`src/rtl/register_transfer_sequencer.sv`:
```
// Sequences bus-mux selects and register load enables for MOVE, ALU and MULDIV
// register transfers. All outputs are registered alongside the state.
module register_transfer_sequencer (
  input  logic        clock,
  input  logic        clear,
  input  logic        cmd_valid,
  output logic        cmd_ready,
  input  logic [1:0]  cmd_mode,
  input  logic [4:0]  cmd_src_a,
  input  logic [4:0]  cmd_src_b,
  input  logic [4:0]  cmd_dst,
  input  logic [4:0]  cmd_alu_op,
  output logic [4:0]  select_signal,
  output logic [15:0] r_in,
  output logic        hi_in,
  output logic        lo_in,
  output logic        pc_in,
  output logic        mdr_in,
  output logic        y_in,
  output logic        z_in,
  output logic [4:0]  alu_op,
  output logic        busy,
  output logic        done,
  output logic        err
);

  localparam logic [1:0] MODE_MOVE   = 2'd0;
  localparam logic [1:0] MODE_ALU    = 2'd1;
  localparam logic [1:0] MODE_MULDIV = 2'd2;
  localparam logic [4:0] SEL_IDLE    = 5'd31;
  localparam logic [4:0] SEL_Z_HIGH  = 5'd18;
  localparam logic [4:0] SEL_Z_LOW   = 5'd19;

  typedef enum logic [2:0] {IDLE, S_A, S_B, S_LO, S_HI, ERR} state_t;

  state_t     state;
  logic [1:0] mode_q;
  logic [4:0] src_b_q;
  logic [4:0] dst_q;
  logic [4:0] op_q;

  function automatic logic cmd_legal(input logic [1:0] mode, input logic [4:0] src_a,
                                     input logic [4:0] src_b, input logic [4:0] dst);
    logic ok;
    ok = 1'b1;
    if (mode == 2'd3) ok = 1'b0;
    if (src_a > 5'd22) ok = 1'b0;
    if (mode != MODE_MOVE && src_b > 5'd22) ok = 1'b0;
    if (mode != MODE_MULDIV && !(dst <= 5'd17 || dst == 5'd20 || dst == 5'd21)) ok = 1'b0;
    return ok;
  endfunction

  // Packed as {mdr, pc, lo, hi, r[15:0]}
  function automatic logic [19:0] dst_en(input logic [4:0] d);
    logic [19:0] e;
    e = '0;
    if (d < 5'd16)       e[d[3:0]] = 1'b1;
    else if (d == 5'd16) e[16] = 1'b1;
    else if (d == 5'd17) e[17] = 1'b1;
    else if (d == 5'd20) e[18] = 1'b1;
    else if (d == 5'd21) e[19] = 1'b1;
    return e;
  endfunction

  always_ff @(posedge clock or negedge clear) begin
    if (!clear) begin
      state         <= IDLE;
      cmd_ready     <= 1'b0;
      busy          <= 1'b0;
      done          <= 1'b0;
      err           <= 1'b0;
      select_signal <= SEL_IDLE;
      r_in          <= '0;
      hi_in         <= 1'b0;
      lo_in         <= 1'b0;
      pc_in         <= 1'b0;
      mdr_in        <= 1'b0;
      y_in          <= 1'b0;
      z_in          <= 1'b0;
      alu_op        <= '0;
      mode_q        <= '0;
      src_b_q       <= '0;
      dst_q         <= '0;
      op_q          <= '0;
    end else begin
      // Every step is a single-cycle strobe; defaults return the bus to idle.
      select_signal <= SEL_IDLE;
      r_in          <= '0;
      hi_in         <= 1'b0;
      lo_in         <= 1'b0;
      pc_in         <= 1'b0;
      mdr_in        <= 1'b0;
      y_in          <= 1'b0;
      z_in          <= 1'b0;
      alu_op        <= '0;
      done          <= 1'b0;
      err           <= 1'b0;
      case (state)
        IDLE: begin
          if (cmd_valid && cmd_ready) begin
            mode_q    <= cmd_mode;
            src_b_q   <= cmd_src_b;
            dst_q     <= cmd_dst;
            op_q      <= cmd_alu_op;
            cmd_ready <= 1'b0;
            busy      <= 1'b1;
            if (!cmd_legal(cmd_mode, cmd_src_a, cmd_src_b, cmd_dst)) begin
              state <= ERR;
              err   <= 1'b1;
            end else if (cmd_mode == MODE_MOVE) begin
              state         <= S_LO;
              select_signal <= cmd_src_a;
              {mdr_in, pc_in, lo_in, hi_in, r_in} <= dst_en(cmd_dst);
              done          <= 1'b1;
            end else begin
              state         <= S_A;
              select_signal <= cmd_src_a;
              y_in          <= 1'b1;
            end
          end else begin
            cmd_ready <= 1'b1;
            busy      <= 1'b0;
          end
        end
        S_A: begin
          state         <= S_B;
          select_signal <= src_b_q;
          alu_op        <= op_q;
          z_in          <= 1'b1;
        end
        S_B: begin
          state         <= S_LO;
          select_signal <= SEL_Z_LOW;
          if (mode_q == MODE_ALU) begin
            {mdr_in, pc_in, lo_in, hi_in, r_in} <= dst_en(dst_q);
            done <= 1'b1;
          end else begin
            lo_in <= 1'b1;
          end
        end
        S_LO: begin
          if (mode_q == MODE_MULDIV) begin
            state         <= S_HI;
            select_signal <= SEL_Z_HIGH;
            hi_in         <= 1'b1;
            done          <= 1'b1;
          end else begin
            state     <= IDLE;
            busy      <= 1'b0;
            cmd_ready <= 1'b1;
          end
        end
        default: begin
          state     <= IDLE;
          busy      <= 1'b0;
          cmd_ready <= 1'b1;
        end
      endcase
    end
  end

endmodule

```
`config.mk`:
```
export PLATFORM = asap7
export DESIGN_NAME = register_transfer_sequencer
export DESIGN_NICKNAME = d
export VERILOG_FILES = /design/src/rtl/register_transfer_sequencer.sv
export SDC_FILE = /design/constraint.sdc
export NUM_CORES = 1
export LEC_CHECK = 0
export BUFFER_PORTS_ARGS = -buffer_cell BUFx2_ASAP7_75t_R
export CAP_MARGIN = 25
export CORE_ASPECT_RATIO = 1.5
export CORE_UTILIZATION = 58
export CORNER = BC
export CTS_CLUSTER_SIZE = 30
export DETAILED_ROUTE_END_ITERATION = 12
export PLACE_DENSITY = 0.84
export SLEW_MARGIN = 5
export SYNTH_ARGS = -nofsm -noshare
export SYNTH_HDL_FRONTEND = slang
export SYNTH_SLANG_ARGS = --single-unit
```
`constraint.sdc`:
```
# times in ps, capacitances in fF
create_clock -name clock -period 450 [get_ports clock]
set_input_delay 22.5 -clock clock [delete_from_list [all_inputs] [get_ports clock]]
set_output_delay 22.5 -clock clock [all_outputs]
set_load 2 [all_outputs]
```
==> reports/metrics.cfg, run 1 <==
[timing]
setup_tns_ps=0
max_freq_mhz=4484
setup_ws_ps=227.0
hold_viol=0
rsz0062_at_grt=false
setup_viol=0
relSlewSlack_pct=40.47
min_period_ps=223.0
tightest_slew_ps=190.5
final.period_utilization_pct=49.56
drv_slew=0
skew_ps=4.994

[die]
rows=37
coreArea_um2=66.89
dieArea_um2=105.5
ios=61
start_util_pct=58.83
die_x_um=8.725
fp.dieH_um=12.09

[yosys]
syn_avg_cell_area_um2=0.1463
synth_area_um2=39.35
synthTopCellsByCount=INVx1 (57), DFFASRHQNx1 (56), AO21x1 (22), AND2x2 (20), AND3x1 (15)
yosysUniqueCellTypes=34
synth.most_common_cell=INVx1
synth-seq-area-share_pct=53.95
synth_top_area_share_pct=53.95
yosys_warnings=1
async_reset_ff_share_pct=100.0
synthTopCellsByArea=DFFASRHQNx1 (54%), INVx1 (6.3%), AO21x1 (4.9%)
ys.flop_type=DFFASRHQNx1
ys_ff_latch=56
synthCells=269
yosysTopAreaCell=DFFASRHQNx1

[clock_tree]
root_buffer=BUFx2
clock_sink_count=56
clock_latency_ps=43
cts_resized=0
htree_levels=2
clk_path_buf_depth=2
numCtsBuffers=5
tritoncts=done
clkSlewWorstSetupHoldPaths_ps=34

[placement]
gp_congestion=0.5366
hpwl_um=586.2
port_buffers=60
pre_cts_slack_ps=237.4

[global_routing]
grt_pass1_vias=2877
grt_overflow_total=0
grt_usage_pct=9.275
grt_pass1_wl_um=1255
grt_start_max_net_pins=57

[critical_path]
cp-start-kind=register
worst-setup-path-type=register to register
worst_ep_required_time_ps=480
cp.arrival_ps=253
worstPathMaxFanout=22
crit_path_end_kind=register

[power]
power_density_nw_per_um2=13250
peakVddDrop_mv=3.267
p_leak_uw=0.02221

[drt]
drc_errors=0
postRouteAntennaNets=0
wire_per_inst_um=1.625
num_vias=2959
firstDrtPassIters=4
viasPerCell=6.269
drt-initial-drc-count=64
wl_um=767

[final_layout]
fin_nets=422
area_growth_pct=25.38
drive_gt1_share_pct=31.91
diodes=0

[outcome]
status=finished clean

[flow_run]
drv_cap=0

[worst_hold_path]
hold_path.class=primary input to register

sequential cells by signal (all words and copies together), names as in the netlist, 2 cells and up:
signal,count
alu_op,5
dst_q,5
mode_q,2
op_q,5
r_in,16
select_signal,5
src_b_q,5
state,3
metrics by stage:
step	instance area [µm²]	total power (µW)	cells	util (%)	hold WS, ps
floorplan	41.76	514.2	324	-	-3.292
global placement	47.63	562.9	450	71.21	37.43
detailed placement	47.63	568.5	450	71.21	37.62
CTS	48.97	651.5	467	73.21	0.9617
global route	49.34	675.7	472	73.76	0.3125
finish	49.34	653.9	472	73.76	3.413
worst max-delay path: stages, from the launching register on:
cell and delay, ps:
DFFASRHQNx1 65, AND3x4 31, AND3x1 63, AND2x2 29
AO21x1 12
kinds of logic after synthesis:
group / Yosys count / synth area share [%]
other: 1 / 0.1112
buffers and inverters: 67 / 8.299
AND/OR/NAND/NOR: 84 / 20.38
flip-flops: 56 / 53.95
AO/OA/AOI/OAI: 61 / 17.27
placed cells by master, fill, tap and decap left out:
cell type and count:
AND4x1 10, AO221x1 2, INVx1 57, AOI221x1 1, AO21x1 22, OR2x2 3
OAI21x1 1, OR4x1 5, DFFASRHQNx1 56, AND4x2 2, OR5x1 1, BUFx2 81
AO32x2 1, INVx2 2, OA21x2 11, NOR3x1 1, AND5x1 3, AND3x2 1
BUFx8 1, AO32x1 13, NAND2x1 6, OA211x2 2, AO22x1 3, AND3x1 15
TIEHIx1 56, NOR2x1 11, OA31x2 1, OR3x1 4, AOI21x1 1, AND3x4 1
NAND3x1 1, AOI22x1 2, AND2x2 20, AO31x2 1
final timing paths:
check / endpoint / start / slack (ps) / cells after the start
max: src_b_q[2] / state[1] / 227 / 4
min: op_q[1] / cmd_alu_op[1] / 3 / 3
max reg2reg: src_b_q[2] / state[1] / 227 / 4
min reg2reg: busy / busy / 39 / 1
max in group asynchronous: select_signal[1] / clear / 362 / 1
min in group asynchronous: r_in[15] / clear / 11 / 1
final cells by class:
cell class                      count  area [µm²]
Fill cell                         391       17.55
Sequential cell                    56       21.23
Multi-Input combinational cell    145       14.81
Timing Repair Buffer               74       5.395
Tap cell                           74       2.158
Tie cell                           56       2.449
Inverter                           59       2.610
Clock buffer                        8      0.6853
repair_timing:
item                                   4_1_cts  5_1_grt
endpoints found under the hold margin        7        5
setup buffers                                0        0
hold buffers                                 9        5
power by group:
group	switching, µW	leakage, µW	total, µW	internal, µW
Clock	54.2	0.000457	85.0	30.8
Sequential	48.1	0.00608	280	232
Combinational	150	0.0157	289	139
Total	252	0.0222	654	402
per-layer routing:
metal,track usage [%],routed length (µm)
M7,0,0
M6,0,0
M5,3.743,38
M4,3.459,78
M3,21.99,441
M2,15.75,209
No activity file was read; power rests on OpenSTA's default activity.
==> run 2, diff against run 1 <==
CORE_UTILIZATION = 56   (was 58)
PLACE_DENSITY = 0.82   (was 0.84)
clock period = 210 ps   (was 450 ps; I/O delays follow)
==> run 2 against run 1 <==
Compared with the run above:
- die area grew 2.9%
- combinational power grew 130%
- clock power is 120% higher
- power increased by 120%
- critical endpoint is now r_in[6]
==> reports/metrics.cfg, run 2 (same netlist as run 1, synthesis figures left out) <==
[placement]
port_buffers=60
place_area_um2=48.19
hpwl_um=595.3
pre_cts_slack_ps=18.70
gp_congestion=0.5524

[clock_tree]
htree_levels=2
root_buffer=BUFx2
clk_path_buf_depth=2
tritoncts=done
clkSlewWorstSetupHoldPaths_ps=34
clock_latency_ps=44
cts_resized=0
clock_sink_count=56
numCtsBuffers=5

[global_routing]
grt_use_m2_pct=16.86
grt_start_max_net_pins=27
grt_overflow_total=0
grt_pass1_wl_um=1324
grt_pass1_vias=2925
grt-busiest-layer=M3
use_m3_pct=22.21
grt_usage_pct=9.560
use_m4_pct=3.136

[final_layout]
top_register=r_in
drive_gt1_share_pct=36.98
layout.cells.most_common=BUFx2
final_cell_mix=BUFx2 (108), INVx1 (57), DFFASRHQNx1 (56), TIEHIx1 (56), AO21x1 (22)
fin_area_um2=51.86
area_growth_pct=31.79
fin_nets=454
largest_register_ffs=16
diodes=0

[worst_hold_path]
hold_path.class=primary input to register
hp-start=cmd_src_b[4]

[critical_path]
worstPathMaxFanout=8
critPathLaunch=state[1]
cp-start-kind=register
cp_slowest_cell=DFFASRHQNx1
worst_ep_required_time_ps=240
critical_path_buf_inv_count=0
cp.arrival_ps=232
r2r_start=state[1]
crit_path_end_kind=register
max_stage_delay_ps=66
crit_chain=AND3x4 -> AND4x2 -> AND3x2 -> AO32x2
path_delay_family=simple AND/OR/NAND/NOR gates
worst-setup-path-type=register to register

[timing]
setup_viol=0
rsz0062_at_grt=false
min_period_ps=202.8
relSlewSlack_pct=72.62
setup_ws_ps=7.223
setup_tns_ps=0
hold_viol=0
skew_ps=4.967
tightest_slew_ps=87.61
max_freq_mhz=4932
final.period_utilization_pct=96.56
drv_slew=0

[power]
p_leak_uw=0.02404
power_density_nw_per_um2=27740
peakVddDrop_mv=7.219

[die]
coreArea_um2=67.97
dieArea_um2=108.5
start_util_pct=57.89
ios=61
rows=37
die_x_um=8.844
fp.dieH_um=12.27

[drt]
wl_m3_um=451
viasPerCell=6.157
drt-initial-drc-count=43
routed-wl-m4_um=85
num_vias=3103
wire_per_inst_um=1.623
drc_errors=0
wl_um=818
postRouteAntennaNets=0
firstDrtPassIters=4
wirelength_m2_um=236

[flow_run]
drv_cap=0

[outcome]
status=finished clean

==> run 2: changes by cell type in the layout (fill, tap and decap cells not counted), sizes merged <==
cell and delta:
BUF +32
==> run 2: final cells by class <==
class / count / area (µm²)
flip-flops and latches: 56 / 21.23
multi-input cells: 145 / 14.81
repair buffers: 106 / 7.917
clock buffers: 8 / 0.6853
well taps: 74 / 2.158
inverters: 59 / 2.610
fillers: 345 / 16.11
tie cells: 56 / 2.449
==> run 2: layer usage <==
| metal | part of all wire (%) | vias to the layer above |
|---|---|---|
| M3 | 55 | 244 |
| M6 | 0 | 0 |
| M5 | 5.5 | 0 |
| M2 | 29 | 1640 |
| M7 | 0 | - |
| M1 | - | 1175 |
| M4 | 10 | 44 |
==> run 2: worst paths after layout <==
check                                        end  slack (ps)  cells past startpoint
worst max-delay path                     r_in[6]           7                      4
worst min-delay path                  src_b_q[4]           2                      4
max in group asynchronous               r_in[14]         132                      6
worst max register to register           r_in[6]           7                      4
min in group asynchronous       select_signal[3]          13                      5
worst min register to register              busy          39                      1
==> run 2: worst min-delay path, cell delays in order <==
cell and delay (ps):
BUFx2 10, BUFx2 13, BUFx2 13, AO21x1 14
==> run 2: per-stage QoR <==
stage | cells | hold WS (ps) | power [µW] | utilization (%)
after floorplan | 324 | -15.29 | 1102 | -
after global placement | 455 | 25.42 | 1223 | 70.89
after detailed placement | 455 | 25.67 | 1231 | 70.89
after CTS | 500 | 0.1482 | 1431 | 75.87
after global routing | 504 | 0.1158 | 1483 | 76.30
final | 504 | 2.205 | 1439 | 76.30
==> run 2: timing repair <==
item / CTS / global route
hold buffers: 37 / 4
setup buffers: 0 / 0
hold endpoints to repair: 71 / 4
endpoints found under the setup margin: 0 / 0
==> run 2: power by group <==
| part | leakage, µW | total, µW | internal, µW | switching (µW) |
|---|---|---|---|---|
| clock | 0.000457 | 183 | 66.0 | 117 |
| sequential | 0.00608 | 591 | 496 | 95.2 |
| combinational | 0.0175 | 665 | 326 | 339 |
| total | 0.0240 | 1440 | 888 | 551 |
==> run 3, diff against run 2 <==
ABC_AREA = 1   (was unset)
PLACE_DENSITY = 0.81   (was 0.82)
clock period = 190 ps   (was 210 ps; I/O delays follow)
==> run 3 against run 2 <==
Compared with the run above:
- flip-flop and latch count unchanged
- routed wire length rose by 8.9%
- non-clock buffer count rose by 32
- final area up 12%
- clock power up 27%
- synthesized area grew 9.0%
- synthesized cell count grew 16%
- global-route usage increased by 0.29 points
- via count grew 7.8%
- largest power group unchanged
- highest routed layer unchanged
==> reports/metrics.cfg, run 3 <==
[clock_tree]
clk_path_buf_depth=2
clkSlewWorstSetupHoldPaths_ps=40
tritoncts=done
numCtsBuffers=5
clock_latency_ps=46
root_buffer=BUFx2
clock_sink_count=56
htree_levels=2

[die]
die_x_um=9.147
coreArea_um2=74.49
fp.dieH_um=12.72
start_util_pct=57.60
ios=61
rows=39
dieArea_um2=116.4

[critical_path]
cp.arrival_ps=218
worstPathMaxFanout=10
worst-setup-path-type=register to register
path_delay_family=simple AND/OR/NAND/NOR gates
max_stage_delay_ps=54
worst_ep_required_time_ps=222
critical_path_buf_inv_count=1
cp-start-kind=register
worst-path-stages=6
crit_chain=AND3x1 -> BUFx3 -> NAND2x1 -> NOR3x2 -> NAND3x1 -> OAI21x1
crit_path_end_kind=register
worstRegToRegCells=6
cp_slowest_cell=DFFASRHQNx1

[placement]
port_buffers=60
gp_congestion=0.5597
place_area_um2=52.24
hpwl_um=645.2

[timing]
tightest_slew_ps=70.51
min_period_ps=185.5
max_freq_mhz=5391
rsz0062_at_grt=true
setup_tns_ps=0
drv_slew=0
skew_ps=6.454
hold_viol=0
relSlewSlack_pct=77.97
final.period_utilization_pct=97.63
setup_viol=0

[drt]
wire_per_inst_um=1.536
wirelength_m2_um=235
viasPerCell=5.766
wl_um=891
num_vias=3344
drt-initial-drc-count=57
postRouteAntennaNets=0
wl_m3_um=556
drc_errors=0
routed-wl-m4_um=71
firstDrtPassIters=3

[final_layout]
drive_gt1_share_pct=35.86
fin_area_um2=58.16
fin_nets=526
nFillCells=386
fin_util_pct=78.08
top_register=r_in
largest_register_ffs=16
diodes=0
final_cell_mix=BUFx2 (129), INVx1 (65), DFFASRHQNx1 (56), TIEHIx1 (56), NOR2x1 (35)
area_growth_pct=35.54
layout.cells.most_common=BUFx2

[outcome]
status=finished clean

[yosys]
synth-seq-area-share_pct=49.47
ys_ff_latch=56
syn_avg_cell_area_um2=0.1380
synthTopCellsByArea=DFFASRHQNx1 (49%), NOR2x1 (7.1%), INVx1 (6.7%)
synthTopCellsByCount=INVx1 (66), DFFASRHQNx1 (56), NOR2x1 (35), OAI21x1 (23), AO21x1 (22)
yosysUniqueCellTypes=26
synthCells=311
synth_top_area_share_pct=49.47
yosysTopAreaCell=DFFASRHQNx1
yosys_warnings=1
synth.most_common_cell=INVx1
synth_area_um2=42.91
async_reset_ff_share_pct=100.0
ys.flop_type=DFFASRHQNx1

[worst_hold_path]
hold_path.class=primary input to register
hold_path_depth=5

[global_routing]
grt_pass1_wl_um=1489
grt_start_max_net_pins=26
grt-busiest-layer=M3
use_m3_pct=25.14
grt_use_m2_pct=16.18
grt_usage_pct=9.855
grt_overflow_total=0
grt_pass1_vias=3299
use_m4_pct=2.957

[power]
p_leak_uw=0.02715
power_density_nw_per_um2=29630
peakVddDrop_mv=8.432

[flow_run]
drv_cap=0

-- run 3: cell count changes after synthesis, moves of 9 or more --
cell / before / now
AND2x2: 20 / 7
AO32x1: 13 / 0
INVx1: 57 / 66
NAND2x1: 6 / 20
NOR2x1: 11 / 35
OAI21x1: 1 / 23
OR5x1: 1 / 10
-- run 3: final timing paths --
path | from | endpoint | slack, ps
max | state[0] | r_in[15] | 4
min | cmd_src_a[2] | select_signal[2] | 4
max reg2reg | state[0] | r_in[15] | 4
max in group asynchronous | clear | select_signal[0] | 131
min reg2reg | busy | busy | 39
min in group asynchronous | clear | alu_op[3] | 5
-- run 3: kinds of logic after synthesis --
logic type | after synthesis | synth area share [%]
AO/OA/AOI/OAI | 61 | 14.92
flip-flops | 56 | 49.47
buffers and inverters | 80 | 9.072
AND/OR/NAND/NOR | 113 | 26.44
other | 1 | 0.1019
-- run 3: report_power, final --
part	switching [µW]	total [µW]	internal, µW
Sequential	89.3	616	527
Combinational	484	874	390
Clock	151	233	82.4
-- run 3: tightest hold or removal path: stages --
cell and delay (ps):
BUFx2 11, INVx1 8, AO21x1 13, OA211x2 17
NAND2x1 6
-- run 3: timing repair --
item,CTS,global route
hold buffers,60,4
endpoints found under the setup margin,0,11
resized for setup,0,2
setup buffers,0,2
hold endpoints to repair,56,5
-- run 3: layout make-up --
type	instances	area (µm²)	share of cell area (%)
flip-flops and latches	56	21.23	36.50
multi-input cells	174	17.80	30.61
repair buffers	138	10.26	17.65
inverters	70	3.135	5.390
tie cells	56	2.449	4.212
well taps	78	2.274	3.911
clock buffers	6	0.5978	1.028
clock inverters	2	0.4082	0.7019
-- run 3: layer usage --
| layer | up-vias | part of all wire, % |
|---|---|---|
| M5 | 0 | 3.1 |
| M3 | 191 | 62 |
| M7 | - | 0 |
| M1 | 1310 | - |
| M2 | 1797 | 26 |
| M4 | 46 | 8.0 |
| M6 | 0 | 0 |
-- run 3: stage by stage --
stage	hold WS, ps	std cells	worst slack [ps]	power, µW
3_3_place_gp	19.63	506	13.50	1389
3_5_place_dp	19.37	506	9.139	1398
5_1_grt	0.1929	580	-3.364	1781
2_1_floorplan	-16.29	366	10.22	1232
6_report	3.741	580	4.496	1723
4_1_cts	0.07003	574	1.235	1705
